===== config.mk =====
export PLATFORM = asap7
export DESIGN_NAME = rat_io_periph_flat
export DESIGN_NICKNAME = d
export VERILOG_FILES = /design/src/rtl/rat_io_periph_if.sv /design/src/rtl/rat_io_periph.sv /design/src/flat_wrapper.sv
export SDC_FILE = /design/constraint.sdc
export NUM_CORES = 1
export LEC_CHECK = 0
export BUFFER_PORTS_ARGS = -buffer_cell BUFx2_ASAP7_75t_R
export CAP_MARGIN = 20
export CORE_ASPECT_RATIO = 0.6
export CORE_MARGIN = 1
export CORE_UTILIZATION = 63
export CORNER = BC
export DETAILED_ROUTE_END_ITERATION = 12
export PLACE_DENSITY = 0.87
export RECOVER_POWER = 100
export SYNTH_ARGS = -nofsm -noshare
export SYNTH_HDL_FRONTEND = slang
export SYNTH_SLANG_ARGS = --single-unit
export TNS_END_PERCENT = 50

===== constraint.sdc =====
# times in ps, capacitances in fF
create_clock -name CLK -period 580 [get_ports CLK]
set_input_delay 87 -clock CLK [delete_from_list [all_inputs] [get_ports CLK]]
set_output_delay 87 -clock CLK [all_outputs]
set_load 1 [all_outputs]

===== src/rtl/rat_io_periph_if.sv =====
// Port bus between the RAT MCU and its I/O peripheral: write strobe/data/address out, read data back.
interface rat_io_periph_if;
    logic [7:0] OUT_PORT;
    logic [7:0] PORT_ID;
    logic       IO_STRB;
    logic [7:0] IN_PORT;

    modport master (output OUT_PORT, output PORT_ID, output IO_STRB, input IN_PORT);
    modport slave  (input OUT_PORT, input PORT_ID, input IO_STRB, output IN_PORT);
endinterface


===== src/rtl/rat_io_periph.sv =====
// RAT MCU I/O peripheral: addressed output registers, read mux, debounced button,
// 16-bit reload timer and a pulse-stretched interrupt request with write-1-to-clear pending bits.
module rat_io_periph #(
    parameter int DB_CYCLES  = 50000,
    parameter int INTR_PULSE = 4
) (
    input  logic                CLK,
    input  logic                RESET,
    rat_io_periph_if.slave      bus,
    input  logic [7:0]          SWITCHES,
    input  logic                BTN_INT,
    output logic                INTR,
    output logic [7:0]          LEDS,
    output logic [7:0]          SSEG_VAL
);
    localparam int DBW = (DB_CYCLES > 1) ? $clog2(DB_CYCLES) : 1;
    localparam int PW  = (INTR_PULSE > 0) ? $clog2(INTR_PULSE + 1) : 1;
    localparam logic [DBW-1:0] DB_LAST = DBW'(DB_CYCLES - 1);
    localparam logic [PW-1:0]  P_LAST  = PW'(INTR_PULSE - 1);

    typedef enum logic [1:0] {IDLE, PULSE, WAIT_ACK} state_t;

    logic           sync1_reg, btn_s_reg, btn_db_reg;
    logic [DBW-1:0] db_cnt_reg;
    logic [7:0]     leds_reg, sseg_reg;
    logic [15:0]    tmr_reload_reg, tmr_cnt_reg;
    logic           tmr_en_reg;
    logic [1:0]     pend_reg, pend_next, pend_set, pend_clr;
    state_t         state_reg, state_next;
    logic [PW-1:0]  pcnt_reg, pcnt_next;
    logic           intr_reg;

    logic wr_a2, ack, db_done, tmr_run, tmr_evt;

    assign wr_a2   = bus.IO_STRB && (bus.PORT_ID == 8'hA2);
    assign ack     = bus.IO_STRB && (bus.PORT_ID == 8'hA3);
    assign db_done = (btn_s_reg != btn_db_reg) && (db_cnt_reg == DB_LAST);
    assign tmr_run = tmr_en_reg && (tmr_reload_reg != 16'd0);
    assign tmr_evt = tmr_run && (tmr_cnt_reg == 16'd0);

    assign pend_set = {tmr_evt, db_done & btn_s_reg};
    assign pend_clr = ack ? bus.OUT_PORT[1:0] : 2'b00;

    // A set event in the same cycle as its acknowledge wins, so no event is lost.
    genvar gi;
    generate
        for (gi = 0; gi < 2; gi++) begin : g_pend
            assign pend_next[gi] = pend_set[gi] | (pend_reg[gi] & ~pend_clr[gi]);
        end
    endgenerate

    always_ff @(posedge CLK) begin
        if (RESET) begin
            sync1_reg      <= 1'b0;
            btn_s_reg      <= 1'b0;
            btn_db_reg     <= 1'b0;
            db_cnt_reg     <= '0;
            leds_reg       <= 8'h00;
            sseg_reg       <= 8'h00;
            tmr_reload_reg <= 16'h0000;
            tmr_cnt_reg    <= 16'h0000;
            tmr_en_reg     <= 1'b0;
            pend_reg       <= 2'b00;
            state_reg      <= IDLE;
            pcnt_reg       <= '0;
            intr_reg       <= 1'b0;
        end else begin
            sync1_reg <= BTN_INT;
            btn_s_reg <= sync1_reg;

            if (btn_s_reg != btn_db_reg) begin
                if (db_cnt_reg == DB_LAST) begin
                    btn_db_reg <= btn_s_reg;
                    db_cnt_reg <= '0;
                end else begin
                    db_cnt_reg <= db_cnt_reg + DBW'(1);
                end
            end else begin
                db_cnt_reg <= '0;
            end

            if (bus.IO_STRB) begin
                case (bus.PORT_ID)
                    8'h40:   leds_reg              <= bus.OUT_PORT;
                    8'h81:   sseg_reg              <= bus.OUT_PORT;
                    8'hA0:   tmr_reload_reg[7:0]   <= bus.OUT_PORT;
                    8'hA1:   tmr_reload_reg[15:8]  <= bus.OUT_PORT;
                    8'hA2:   tmr_en_reg            <= bus.OUT_PORT[0];
                    default: ;
                endcase
            end

            // Reload value is sampled only at load/reload, so mid-count writes wait for the next period.
            if (tmr_run) begin
                tmr_cnt_reg <= tmr_evt ? tmr_reload_reg : tmr_cnt_reg - 16'd1;
            end else if (wr_a2 && bus.OUT_PORT[0] && !tmr_en_reg) begin
                tmr_cnt_reg <= tmr_reload_reg;
            end

            pend_reg  <= pend_next;
            state_reg <= state_next;
            pcnt_reg  <= pcnt_next;
            intr_reg  <= (state_next == PULSE);
        end
    end

    always_comb begin
        state_next = state_reg;
        pcnt_next  = pcnt_reg;
        case (state_reg)
            IDLE: begin
                if (pend_reg != 2'b00) begin
                    state_next = PULSE;
                    pcnt_next  = P_LAST;
                end
            end
            PULSE: begin
                if (pcnt_reg == '0) state_next = WAIT_ACK;
                else                pcnt_next  = pcnt_reg - PW'(1);
            end
            WAIT_ACK: begin
                // Any acknowledge that leaves a source pending re-requests service.
                if (pend_next == 2'b00) begin
                    state_next = IDLE;
                end else if (ack) begin
                    state_next = PULSE;
                    pcnt_next  = P_LAST;
                end
            end
            default: state_next = IDLE;
        endcase
    end

    always_comb begin
        bus.IN_PORT = 8'h00;
        case (bus.PORT_ID)
            8'h20:   bus.IN_PORT = SWITCHES;
            8'hFF:   bus.IN_PORT = {7'b0, btn_db_reg};
            8'h30:   bus.IN_PORT = {6'b0, pend_reg};
            8'h40:   bus.IN_PORT = leds_reg;
            8'h81:   bus.IN_PORT = sseg_reg;
            8'hA2:   bus.IN_PORT = {7'b0, tmr_en_reg};
            default: bus.IN_PORT = 8'h00;
        endcase
    end

    assign INTR     = intr_reg;
    assign LEDS     = leds_reg;
    assign SSEG_VAL = sseg_reg;
endmodule


===== src/flat_wrapper.sv =====
// flat-port wrapper written by rule: the top's interface ports become plain ports
module rat_io_periph_flat 
#(
    parameter int DB_CYCLES  = 50000,
    parameter int INTR_PULSE = 4
)
  (CLK, RESET, SWITCHES, BTN_INT, INTR, LEDS, SSEG_VAL, bus_OUT_PORT, bus_PORT_ID, bus_IO_STRB, bus_IN_PORT);
  rat_io_periph_if bus_i ();
  input  logic CLK;
  input  logic RESET;
  input  logic [7:0] SWITCHES;
  input  logic BTN_INT;
  output logic INTR;
  output logic [7:0] LEDS;
  output logic [7:0] SSEG_VAL;
  input wire logic [$bits(bus_i.OUT_PORT)-1:0] bus_OUT_PORT;
  input wire logic [$bits(bus_i.PORT_ID)-1:0] bus_PORT_ID;
  input wire logic [$bits(bus_i.IO_STRB)-1:0] bus_IO_STRB;
  output wire logic [$bits(bus_i.IN_PORT)-1:0] bus_IN_PORT;
  assign bus_i.OUT_PORT = bus_OUT_PORT;
  assign bus_i.PORT_ID = bus_PORT_ID;
  assign bus_i.IO_STRB = bus_IO_STRB;
  assign bus_IN_PORT = bus_i.IN_PORT;
  rat_io_periph #(.DB_CYCLES(DB_CYCLES), .INTR_PULSE(INTR_PULSE)) u_core (.CLK(CLK), .RESET(RESET), .bus(bus_i), .SWITCHES(SWITCHES), .BTN_INT(BTN_INT), .INTR(INTR), .LEDS(LEDS), .SSEG_VAL(SSEG_VAL));
endmodule

==> results of run 1 <==
## path summary, 6_finish.rpt
kind | to | slack (ps) | depth (start not counted) | from
max | bus_IN_PORT[0] | 222 | 7 | bus_PORT_ID[0]
min | u_core.btn_s_reg | 35 | 1 | u_core.sync1_reg
max reg2reg | u_core.tmr_cnt_reg[13] | 308 | 6 | u_core.tmr_cnt_reg[0]
min reg2reg | u_core.btn_s_reg | 35 | 1 | u_core.sync1_reg
## layout make-up
type / instances / area, um2 / share of cell area [%]
clock inverters: 1 / 0.07290 / 0.1200
inverters: 45 / 1.968 / 3.241
repair buffers: 52 / 3.791 / 6.241
flip-flops and latches: 75 / 21.87 / 36.01
well taps: 52 / 1.516 / 2.496
clock buffers: 14 / 1.604 / 2.640
multi-input cells: 287 / 29.92 / 49.26
## logic make-up (layout without fill, tap and decap cells)
group	Yosys count	count (layout)	synth area share [%]
buffers and inverters	66	112	6.338
AOI/OAI and AO/OA	132	132	27.61
DFF	75	75	39.29
xor gates and xnor gates	5	5	1.441
and+or+nand+nor	150	150	25.33
## placed cells by master, fill, tap and decap left out, drive strengths merged, types with 6 or more instances in the layout
| cell type | netlist | routed |
|---|---|---|
| BUF | 21 | 66 |
| OA211 | 41 | 41 |
| OR2 | 8 | 8 |
| AND3 | 25 | 25 |
| AO21 | 36 | 36 |
| AO222 | 7 | 7 |
| AND4 | 14 | 14 |
| INV | 45 | 46 |
| AND5 | 6 | 6 |
| NAND2 | 49 | 49 |
| AOI21 | 12 | 12 |
| DFFHQN | 75 | 75 |
| NOR2 | 13 | 13 |
| AND2 | 14 | 14 |
| OR3 | 11 | 11 |
| OR5 | 6 | 6 |
| OA21 | 14 | 14 |
## power groups by stage
stage	logic (W)	registers (W)	clock network, W
finish	0.0000170	0.000195	0.000133
global route	0.0000177	0.000195	0.000140
CTS	0.0000170	0.000195	0.000134
detailed placement	0.0000169	0.000202	0
global placement	0.0000167	0.000202	0
floorplan	0.00000990	0.000202	0
## metal layers
layer  vias up  part of all wire (%)  GRT usage (%)
M1        1632                     -              -
M2        2244                    39          28.76
M3         411                    42          18.48
M4          46                    17          5.101
M5           0                   2.2          2.128
M6           0                     0              0
M7           -                     0              0
## critical path, stage by stage
cell    delay (ps)
BUFx2           16
OR3x1           29
INVx1           14
AND5x1          65
AO22x1          31
OR3x1           12
BUFx2           13
## stage by stage
| step | power, W | hold WS (ps) | area [um2] |
|---|---|---|---|
| 4_1_cts | 0.0003463 | 35.21 | 61.09 |
| 5_1_grt | 0.0003524 | 37.39 | 60.74 |
| 3_3_place_gp | 0.0002192 | 33.59 | 59.41 |
| 6_report | 0.0003455 | 34.86 | 60.74 |
| 2_1_floorplan | 0.0002123 | 32.84 | 55.67 |
| 3_5_place_dp | 0.0002194 | 34.26 | 59.41 |
==> results.toml, run 1 <==
[status]
run_status = "complete, no violations"

[detailed_routing]
num_vias = 4333
m4WireLength_um = 195
drt_pre_antenna_iters = 4
detail_route.wl_per_cell_um = 2.190
remaining_drc_errors = 0
antenna_left = 0
route.final.wire_length_um = 1152
routedLengthm2_um = 444
m3_wirelength_um = 487
vias_per_cell = 8.238
first_iter_violations = 138

[sta]
post-route-min-period_ps = 357.8
unrepaired_setup_endpoints_after_global_routing = "false"
hold_viol = 0
setup_ws_ps = 222.2
setup_viol = 0
slew_headroom_pct = 35.40
timing.setup.tns_ps = 0
fmaxAchievable_mhz = 2795
skew_ps = 3.432
worst_pin_slew_ps = 206.7
final_min_period_over_clock_period_pct = 61.69
finalMaxSlewViolations = 0

[clock_network]
clkSlewWorstSetupHoldPaths_ps = 17
clk_latency_ps = 48
cts.sink_count = 75
post_cts.resized_instances = 0
max_clock_buf_depth = 2
cts-buffers-inserted = 9
ctsHtreeMaxLevel = 3
cts_root_buf = "BUFx4"
cts_setup_buffers = 0
cts_hold_buffers = 0
tritoncts = "done"

[power_and_ir_drop]
power_frac_clock_pct = 38.6
power_switching_share_pct = 22.31
power-per-cell-area_nw_per_um2 = 5688
p_leak_nw = 40.02
sequential_share_of_power_pct = 56.5
p_sw_w = 0.00007708
share_of_total_power_in_combinational_logic_pct = 4.9
ir_drop_v = 0.001729
p_int_w = 0.0002684

[yosys]
yosys.cell_types.count = 32
yosys.area.top_type = "DFFHQNx1"
synthesis.nets = 456
synthArstFlopShare_pct = 0
sequential_fraction_of_the_synthesis_area_pct = 39.29
synth_top_flop_cell = "DFFHQNx1"
synthesized_cell_area_um2 = 55.67
synth.area.top_cells = "DFFHQNx1, OA211x2, NAND2x1"
yosys.area.top_type_share_pct = 39.29
yosysMostFrequentCell = "DFFHQNx1"
synth-seq-cells = 75
syn_area_per_cell_um2 = 0.1301
synth-warning-count = 1
synthesized_instance_count = 428
synth.cells.most_frequent = "DFFHQNx1, NAND2x1, INVx1, OA211x2, AO21x1"

[cells_and_area]
final_core_utilization_pct = 71.53
num_antenna_cells = 0
share_of_cells_above_drive_strength_1_pct = 33.54
final.fill_count = 442
layout.nets = 498
instances_no_fill = 526
area_growth_pct = 9.116

[global_routing]
gr-usage-all-layers_pct = 11.06
grt.overflow.total = 0
first_pass_grt_wire_length_um = 1853
first_global_vias = 3741
grt_start_max_net_pins = 47

[worst_setup_path]
maximum_fanout_encountered_on_the_critical_timing_path = 17
crit_type = "in -> out"
timing.critical_path.arrival_ps = 271
endpoint_kind = "output port"
worstSetupStartpointType = "input pin"
crit_required_ps = 493

[floorplanning]
floorplan.core_area_um2 = 84.91
chipWidth_um = 14.14
dieArea_um2 = 131.2
die_height_um = 9.281
io-pin-count = 53
initial_core_util_pct = 65.56
placement_rows = 26

[placement]
place.port_buffers = 52
place.detailed.hpwl_um = 858.4
routabilityCongestion = 0.5837
dpl_worst_slack_ps = 226.8
place.detailed.instances = 511

[job]
drv_cap = 0

[min_path]
hold_path.class = "reg -> reg"
Power figures use the tool's default switching activity.
==> run 2: changes to the inputs <==
--- a/config.mk
+++ b/config.mk
@@ -9,10 +9,10 @@
 export CAP_MARGIN = 20
 export CORE_ASPECT_RATIO = 0.6
 export CORE_MARGIN = 1
-export CORE_UTILIZATION = 63
+export CORE_UTILIZATION = 58
 export CORNER = BC
 export DETAILED_ROUTE_END_ITERATION = 12
-export PLACE_DENSITY = 0.87
+export PLACE_DENSITY = 0.81
 export RECOVER_POWER = 100
 export SYNTH_ARGS = -nofsm -noshare
 export SYNTH_HDL_FRONTEND = slang
==> constraint.sdc (replaced) <==
# times in ps, capacitances in fF
create_clock -name CLK -period 350 [get_ports CLK]
set_input_delay 52.5 -clock CLK [delete_from_list [all_inputs] [get_ports CLK]]
set_output_delay 52.5 -clock CLK [all_outputs]
set_load 1 [all_outputs]
==> run 2 against run 1 <==
  * Hold slack got worse by 19 ps
  * Critical endpoint is now bus_IN_PORT[7]
  * Clock power rose by 79%
  * Critical path type unchanged
  * Utilization fell by 4.6 points
  * Sequential cell count did not move
  * Die area rose by 7.0%
==> results.toml, run 2 (synthesis results as in run 1) <==
[global_routing]
gr-usage-all-layers_pct = 10.33
first_global_vias = 3770
grt.overflow.total = 0
grt_start_max_net_pins = 45
first_pass_grt_wire_length_um = 1824

[placement]
dpl_worst_slack_ps = 70.24
place.detailed.hpwl_um = 864.3
place.port_buffers = 52
routabilityCongestion = 0.5676
dpl_cell_area_um2 = 59.73

[clock_network]
post_cts.resized_instances = 0
clkSlewWorstSetupHoldPaths_ps = 18
ctsHtreeMaxLevel = 3
cts_root_buf = "BUFx4"
max_clock_buf_depth = 2
cts-buffers-inserted = 9
cts.sink_count = 75
cts_setup_buffers = 0
tritoncts = "done"
clk_latency_ps = 48
cts_hold_buffers = 0

[sta]
post-route-min-period_ps = 286.8
final_min_period_over_clock_period_pct = 81.94
setup_viol = 0
whs_ps = 15.38
worst_pin_slew_ps = 110.9
slew_headroom_pct = 65.35
setup_ws_ps = 63.22
timing.setup.tns_ps = 0
unrepaired_setup_endpoints_after_global_routing = "false"
hold_viol = 0
fmaxAchievable_mhz = 3487
skew_ps = 3.535
finalMaxSlewViolations = 0

[worst_setup_path]
maximum_fanout_encountered_on_the_critical_timing_path = 17
worstSetupStartpointType = "input pin"
crit_type = "in -> out"
timing.critical_path.arrival_ps = 234
endpoint_kind = "output port"
crit_required_ps = 298

[cells_and_area]
area_growth_pct = 10.24
layout.nets = 501
share_of_cells_above_drive_strength_1_pct = 33.96
postLayoutCellArea_um2 = 61.37
most_used_cells_in_the_layout_excluding_fill_and_tap_cells = "DFFHQNx1, BUFx2, NAND2x1"
num_antenna_cells = 0
layout.cells.most_common = "DFFHQNx1"

[power_and_ir_drop]
ir_drop_v = 0.003487
p_leak_nw = 40.44
power-per-cell-area_nw_per_um2 = 9601

[detailed_routing]
first_iter_violations = 147
routedLengthm2_um = 490
m4WireLength_um = 171
drt_pre_antenna_iters = 4
remaining_drc_errors = 0
num_vias = 4317
m3_wirelength_um = 470
antenna_left = 0
route.final.wire_length_um = 1160
vias_per_cell = 8.130
detail_route.wl_per_cell_um = 2.185

[floorplanning]
chipWidth_um = 14.65
die_height_um = 9.588
floorplan.core_area_um2 = 91.72
placement_rows = 27
io-pin-count = 53
initial_core_util_pct = 60.69
dieArea_um2 = 140.4

[status]
run_status = "complete, no violations"

[job]
drv_cap = 0

[min_path]
hold_path.class = "in -> reg"
run 2: cell count changes in the layout (fill, tap and decap cells not counted):
cell	previous run	this run
OR5x2	1	0
BUFx12	2	0
BUFx24	0	1
AND5x2	0	1
INVx3	1	2
INVx6	0	2
OR5x1	5	6
BUFx4f	0	1
BUFx3	0	1
AND5x1	6	5
BUFx2	55	54
run 2: critical path, cell delays in order:
cell     delay, ps
BUFx2           18
INVx1           18
AND3x1          29
AND4x1          59
AO222x2         35
BUFx2           14
run 2: cell type report:
class / instances / area [um2]
Fill cell: 459 / 30.36
Multi-Input combinational cell: 287 / 30.08
Sequential cell: 75 / 21.87
Timing Repair Buffer: 55 / 4.024
Inverter: 45 / 1.968
Tap cell: 54 / 1.575
Clock buffer: 11 / 1.473
Clock inverter: 4 / 0.3791
run 2: metrics by stage:
step           instances  power (W)  utilization, %
2_1_floorplan        428  0.0003518               -
3_3_place_gp         516  0.0003634           65.12
3_5_place_dp         516  0.0003637           65.12
4_1_cts              531  0.0005895           67.14
5_1_grt              531  0.0006008           66.91
6_report             531  0.0005892           66.91
run 2: layer usage:
| metal | GRT usage [%] | vias to the layer above | share of wire (%) |
|---|---|---|---|
| M7 | 0 | - | 0 |
| M6 | 0 | 0 | 0 |
| M5 | 2.167 | 0 | 2.3 |
| M4 | 4.407 | 47 | 15 |
| M3 | 16.80 | 335 | 41 |
| M2 | 27.34 | 2297 | 42 |
| M1 | - | 1638 | - |
run 2: path summary, 6_finish.rpt:
kind	slack [ps]	endpoint	from	cells past startpoint
max	63	bus_IN_PORT[7]	bus_PORT_ID[1]	6
min	15	u_core.sync1_reg	BTN_INT	2
max reg2reg	76	u_core.tmr_cnt_reg[13]	u_core.tmr_cnt_reg[0]	6
min reg2reg	34	u_core.btn_s_reg	u_core.sync1_reg	1
run 2: where the power goes:
part / internal, W / total (W) / leakage, nW / switching (W)
logic: 0.0000101 / 0.0000283 / 26.6 / 0.0000182
clock network: 0.000115 / 0.000238 / 1.52 / 0.000123
registers: 0.000322 / 0.000323 / 12.4 / 0.000000774
==> run 3: changes to the inputs <==
--- a/config.mk
+++ b/config.mk
@@ -5,14 +5,15 @@
 export SDC_FILE = /design/constraint.sdc
 export NUM_CORES = 1
 export LEC_CHECK = 0
+export ABC_AREA = 1
 export BUFFER_PORTS_ARGS = -buffer_cell BUFx2_ASAP7_75t_R
 export CAP_MARGIN = 20
 export CORE_ASPECT_RATIO = 0.6
 export CORE_MARGIN = 1
-export CORE_UTILIZATION = 58
+export CORE_UTILIZATION = 54
 export CORNER = BC
 export DETAILED_ROUTE_END_ITERATION = 12
-export PLACE_DENSITY = 0.81
+export PLACE_DENSITY = 0.79
 export RECOVER_POWER = 100
 export SYNTH_ARGS = -nofsm -noshare
 export SYNTH_HDL_FRONTEND = slang
==> constraint.sdc (replaced) <==
# times in ps, capacitances in fF
create_clock -name CLK -period 255 [get_ports CLK]
set_input_delay 38.25 -clock CLK [delete_from_list [all_inputs] [get_ports CLK]]
set_output_delay 38.25 -clock CLK [all_outputs]
set_load 1 [all_outputs]
==> run 3 against run 2 <==
  * Final area increased by 12%
  * Sequential cell count unchanged
  * Synthesized area increased by 12%
  * Critical path depth increased by 3
  * Clock power increased by 32%
  * Global-route usage decreased by 1.5 points
==> results.toml, run 3 <==
[yosys]
synth-seq-cells = 75
yosys.area.top_type = "DFFHQNx1"
synthArstFlopShare_pct = 0
synthesized_cell_area_um2 = 62.39
synthesized_instance_count = 512
synth.cells.most_frequent = "DFFHQNx1, NAND2x1, INVx1, NOR2x1, AO21x1"
syn_area_per_cell_um2 = 0.1219
synthesis.nets = 540
sequential_fraction_of_the_synthesis_area_pct = 35.05
yosys.area.top_type_share_pct = 35.05
synth-warning-count = 1
synth.area.top_cells = "DFFHQNx1, NAND2x1, AOI21x1"
yosysMostFrequentCell = "DFFHQNx1"
synth_top_flop_cell = "DFFHQNx1"
yosys.cell_types.count = 32

[detailed_routing]
first_iter_violations = 74
remaining_drc_errors = 0
antenna_left = 0
m4WireLength_um = 129
num_vias = 4443
vias_per_cell = 7.008
m3_wirelength_um = 474
route.final.wire_length_um = 1162
routedLengthm2_um = 513
drt_pre_antenna_iters = 3
detail_route.wl_per_cell_um = 1.833

[clock_network]
tritoncts = "done"
cts_setup_buffers = 0
cts_root_buf = "BUFx4"
ctsHtreeMaxLevel = 3
max_clock_buf_depth = 2
clk_latency_ps = 48
cts.sink_count = 75
cts-buffers-inserted = 9
clkSlewWorstSetupHoldPaths_ps = 19
post_cts.resized_instances = 0

[cells_and_area]
area_growth_pct = 10.07
most_used_cells_in_the_layout_excluding_fill_and_tap_cells = "DFFHQNx1, NAND2x1, INVx1"
layout.cells.most_common = "DFFHQNx1"
share_of_cells_above_drive_strength_1_pct = 26.66
final_core_utilization_pct = 61.33
num_antenna_cells = 0
layout.nets = 598

[floorplanning]
die_height_um = 10.33
placement_rows = 30
io-pin-count = 53
chipWidth_um = 15.88
floorplan.core_area_um2 = 112.0
dieArea_um2 = 163.9
initial_core_util_pct = 55.72

[sta]
timing.setup.tns_ps = 0
final_min_period_over_clock_period_pct = 93.79
fmaxAchievable_mhz = 4181
hold_viol = 0
finalMaxSlewViolations = 0
slew_headroom_pct = 65.85
unrepaired_setup_endpoints_after_global_routing = "false"
skew_ps = 3.904
worst_pin_slew_ps = 109.3
setup_viol = 0
post-route-min-period_ps = 239.2

[power_and_ir_drop]
p_leak_nw = 43.86
ir_drop_v = 0.005367
power-per-cell-area_nw_per_um2 = 11660
power_w = 0.0008008

[min_path]
holdPathStages = 3
worstHoldEndpoint = "u_core.LEDS[3]"
worst_hold_path_startpoint = "bus_OUT_PORT[3]"
hold_path.class = "in -> reg"

[job]
drv_cap = 0

[worst_setup_path]
maximum_fanout_encountered_on_the_critical_timing_path = 7
crit-reg2reg-launch = "u_core.tmr_cnt_reg[0]"
crit_type = "reg -> reg"
critical_path.reg2reg.endpoint = "u_core.tmr_cnt_reg[12]"
worstSetupStartpointType = "flip-flop"
endpoint_kind = "flip-flop"
ff2ff_setup_slack_ps = 16
crit_required_ps = 289
ff_to_ff_path_depth = 9
timing.critical_path.arrival_ps = 273

[global_routing]
gr-usage-all-layers_pct = 8.860
grt.overflow.total = 0
first_global_vias = 4007
first_pass_grt_wire_length_um = 1870
grt_start_max_net_pins = 23

[status]
run_status = "complete, no violations"

[placement]
routabilityCongestion = 0.5696
place.port_buffers = 52
place.detailed.hpwl_um = 926.8
run 3: cells by family (layout without fill, tap and decap cells):
logic type / after synthesis / after routing / synth area share, %
flip-flops: 75 / 75 / 35.05
AND/OR/NAND/NOR: 199 / 199 / 30.68
AO/OA/AOI/OAI: 141 / 141 / 24.52
XOR/XNOR: 8 / 8 / 2.057
buffers and inverters: 89 / 151 / 7.689
run 3: power by group:
part	switching (W)	internal, W	total (W)
combinational	0.0000266	0.0000165	0.0000432
clock	0.000160	0.000153	0.000314
sequential	0.00000118	0.000443	0.000444
run 3: final cells by class:
| cell class | instances | area [um2] |
|---|---|---|
| clock buffers | 12 | 1.502 |
| fillers | 563 | 43.30 |
| inverters | 71 | 3.120 |
| clock inverters | 3 | 0.2479 |
| repair buffers | 65 | 4.870 |
| multi-input cells | 348 | 35.31 |
| well taps | 60 | 1.750 |
| flip-flops and latches | 75 | 21.87 |
run 3: per-layer routing:
metal | vias up | part of all wire [%] | track usage (%)
M7 | - | 0 | 0
M6 | 0 | 0 | 0
M5 | 0 | 3.8 | 2.960
M4 | 49 | 11 | 2.687
M3 | 281 | 41 | 14.09
M2 | 2313 | 44 | 24.04
M1 | 1800 | - | -
run 3: how the worst max path moves through the flow:
stage                             end  slack [ps]             startpoint  depth (start not counted)
6_report       u_core.tmr_cnt_reg[12]          16  u_core.tmr_cnt_reg[0]                          9
5_1_grt        u_core.tmr_cnt_reg[12]           8  u_core.tmr_cnt_reg[0]                          9
4_1_cts        u_core.tmr_cnt_reg[12]          24  u_core.tmr_cnt_reg[0]                          9
3_5_place_dp    u_core.tmr_cnt_reg[2]          27  u_core.tmr_cnt_reg[0]                         10
3_3_place_gp   u_core.tmr_cnt_reg[12]          28  u_core.tmr_cnt_reg[0]                          9
2_1_floorplan  u_core.tmr_cnt_reg[12]          44  u_core.tmr_cnt_reg[0]                          9
run 3: critical path: stages (launching register included):
cell and delay [ps]:
DFFHQNx1 53, NAND2x2 20, NOR2x1 19, NAND2x2 22, NOR2x1 26, NAND2x1 21, NOR2x1 15, XOR2x2 27
AOI22x1 8, AOI21x1 10
run 3: per-stage QoR:
step,instances,instance area [um2],hold WS (ps),setup slack [ps]
floorplan,512,62.39,32.84,44.03
global placement,618,67.49,33.19,28.44
detailed placement,618,67.49,33.30,26.54
CTS,634,69.31,6.387,23.83
global route,634,68.67,5.731,7.572
finish,634,68.67,8.036,15.84
run 3: what timing repair did:
| action | 4_1_cts | 5_1_grt |
|---|---|---|
| hold endpoints to repair | 1 | 0 |
| hold buffers | 1 | 0 |
| setup endpoints to repair | 0 | 0 |
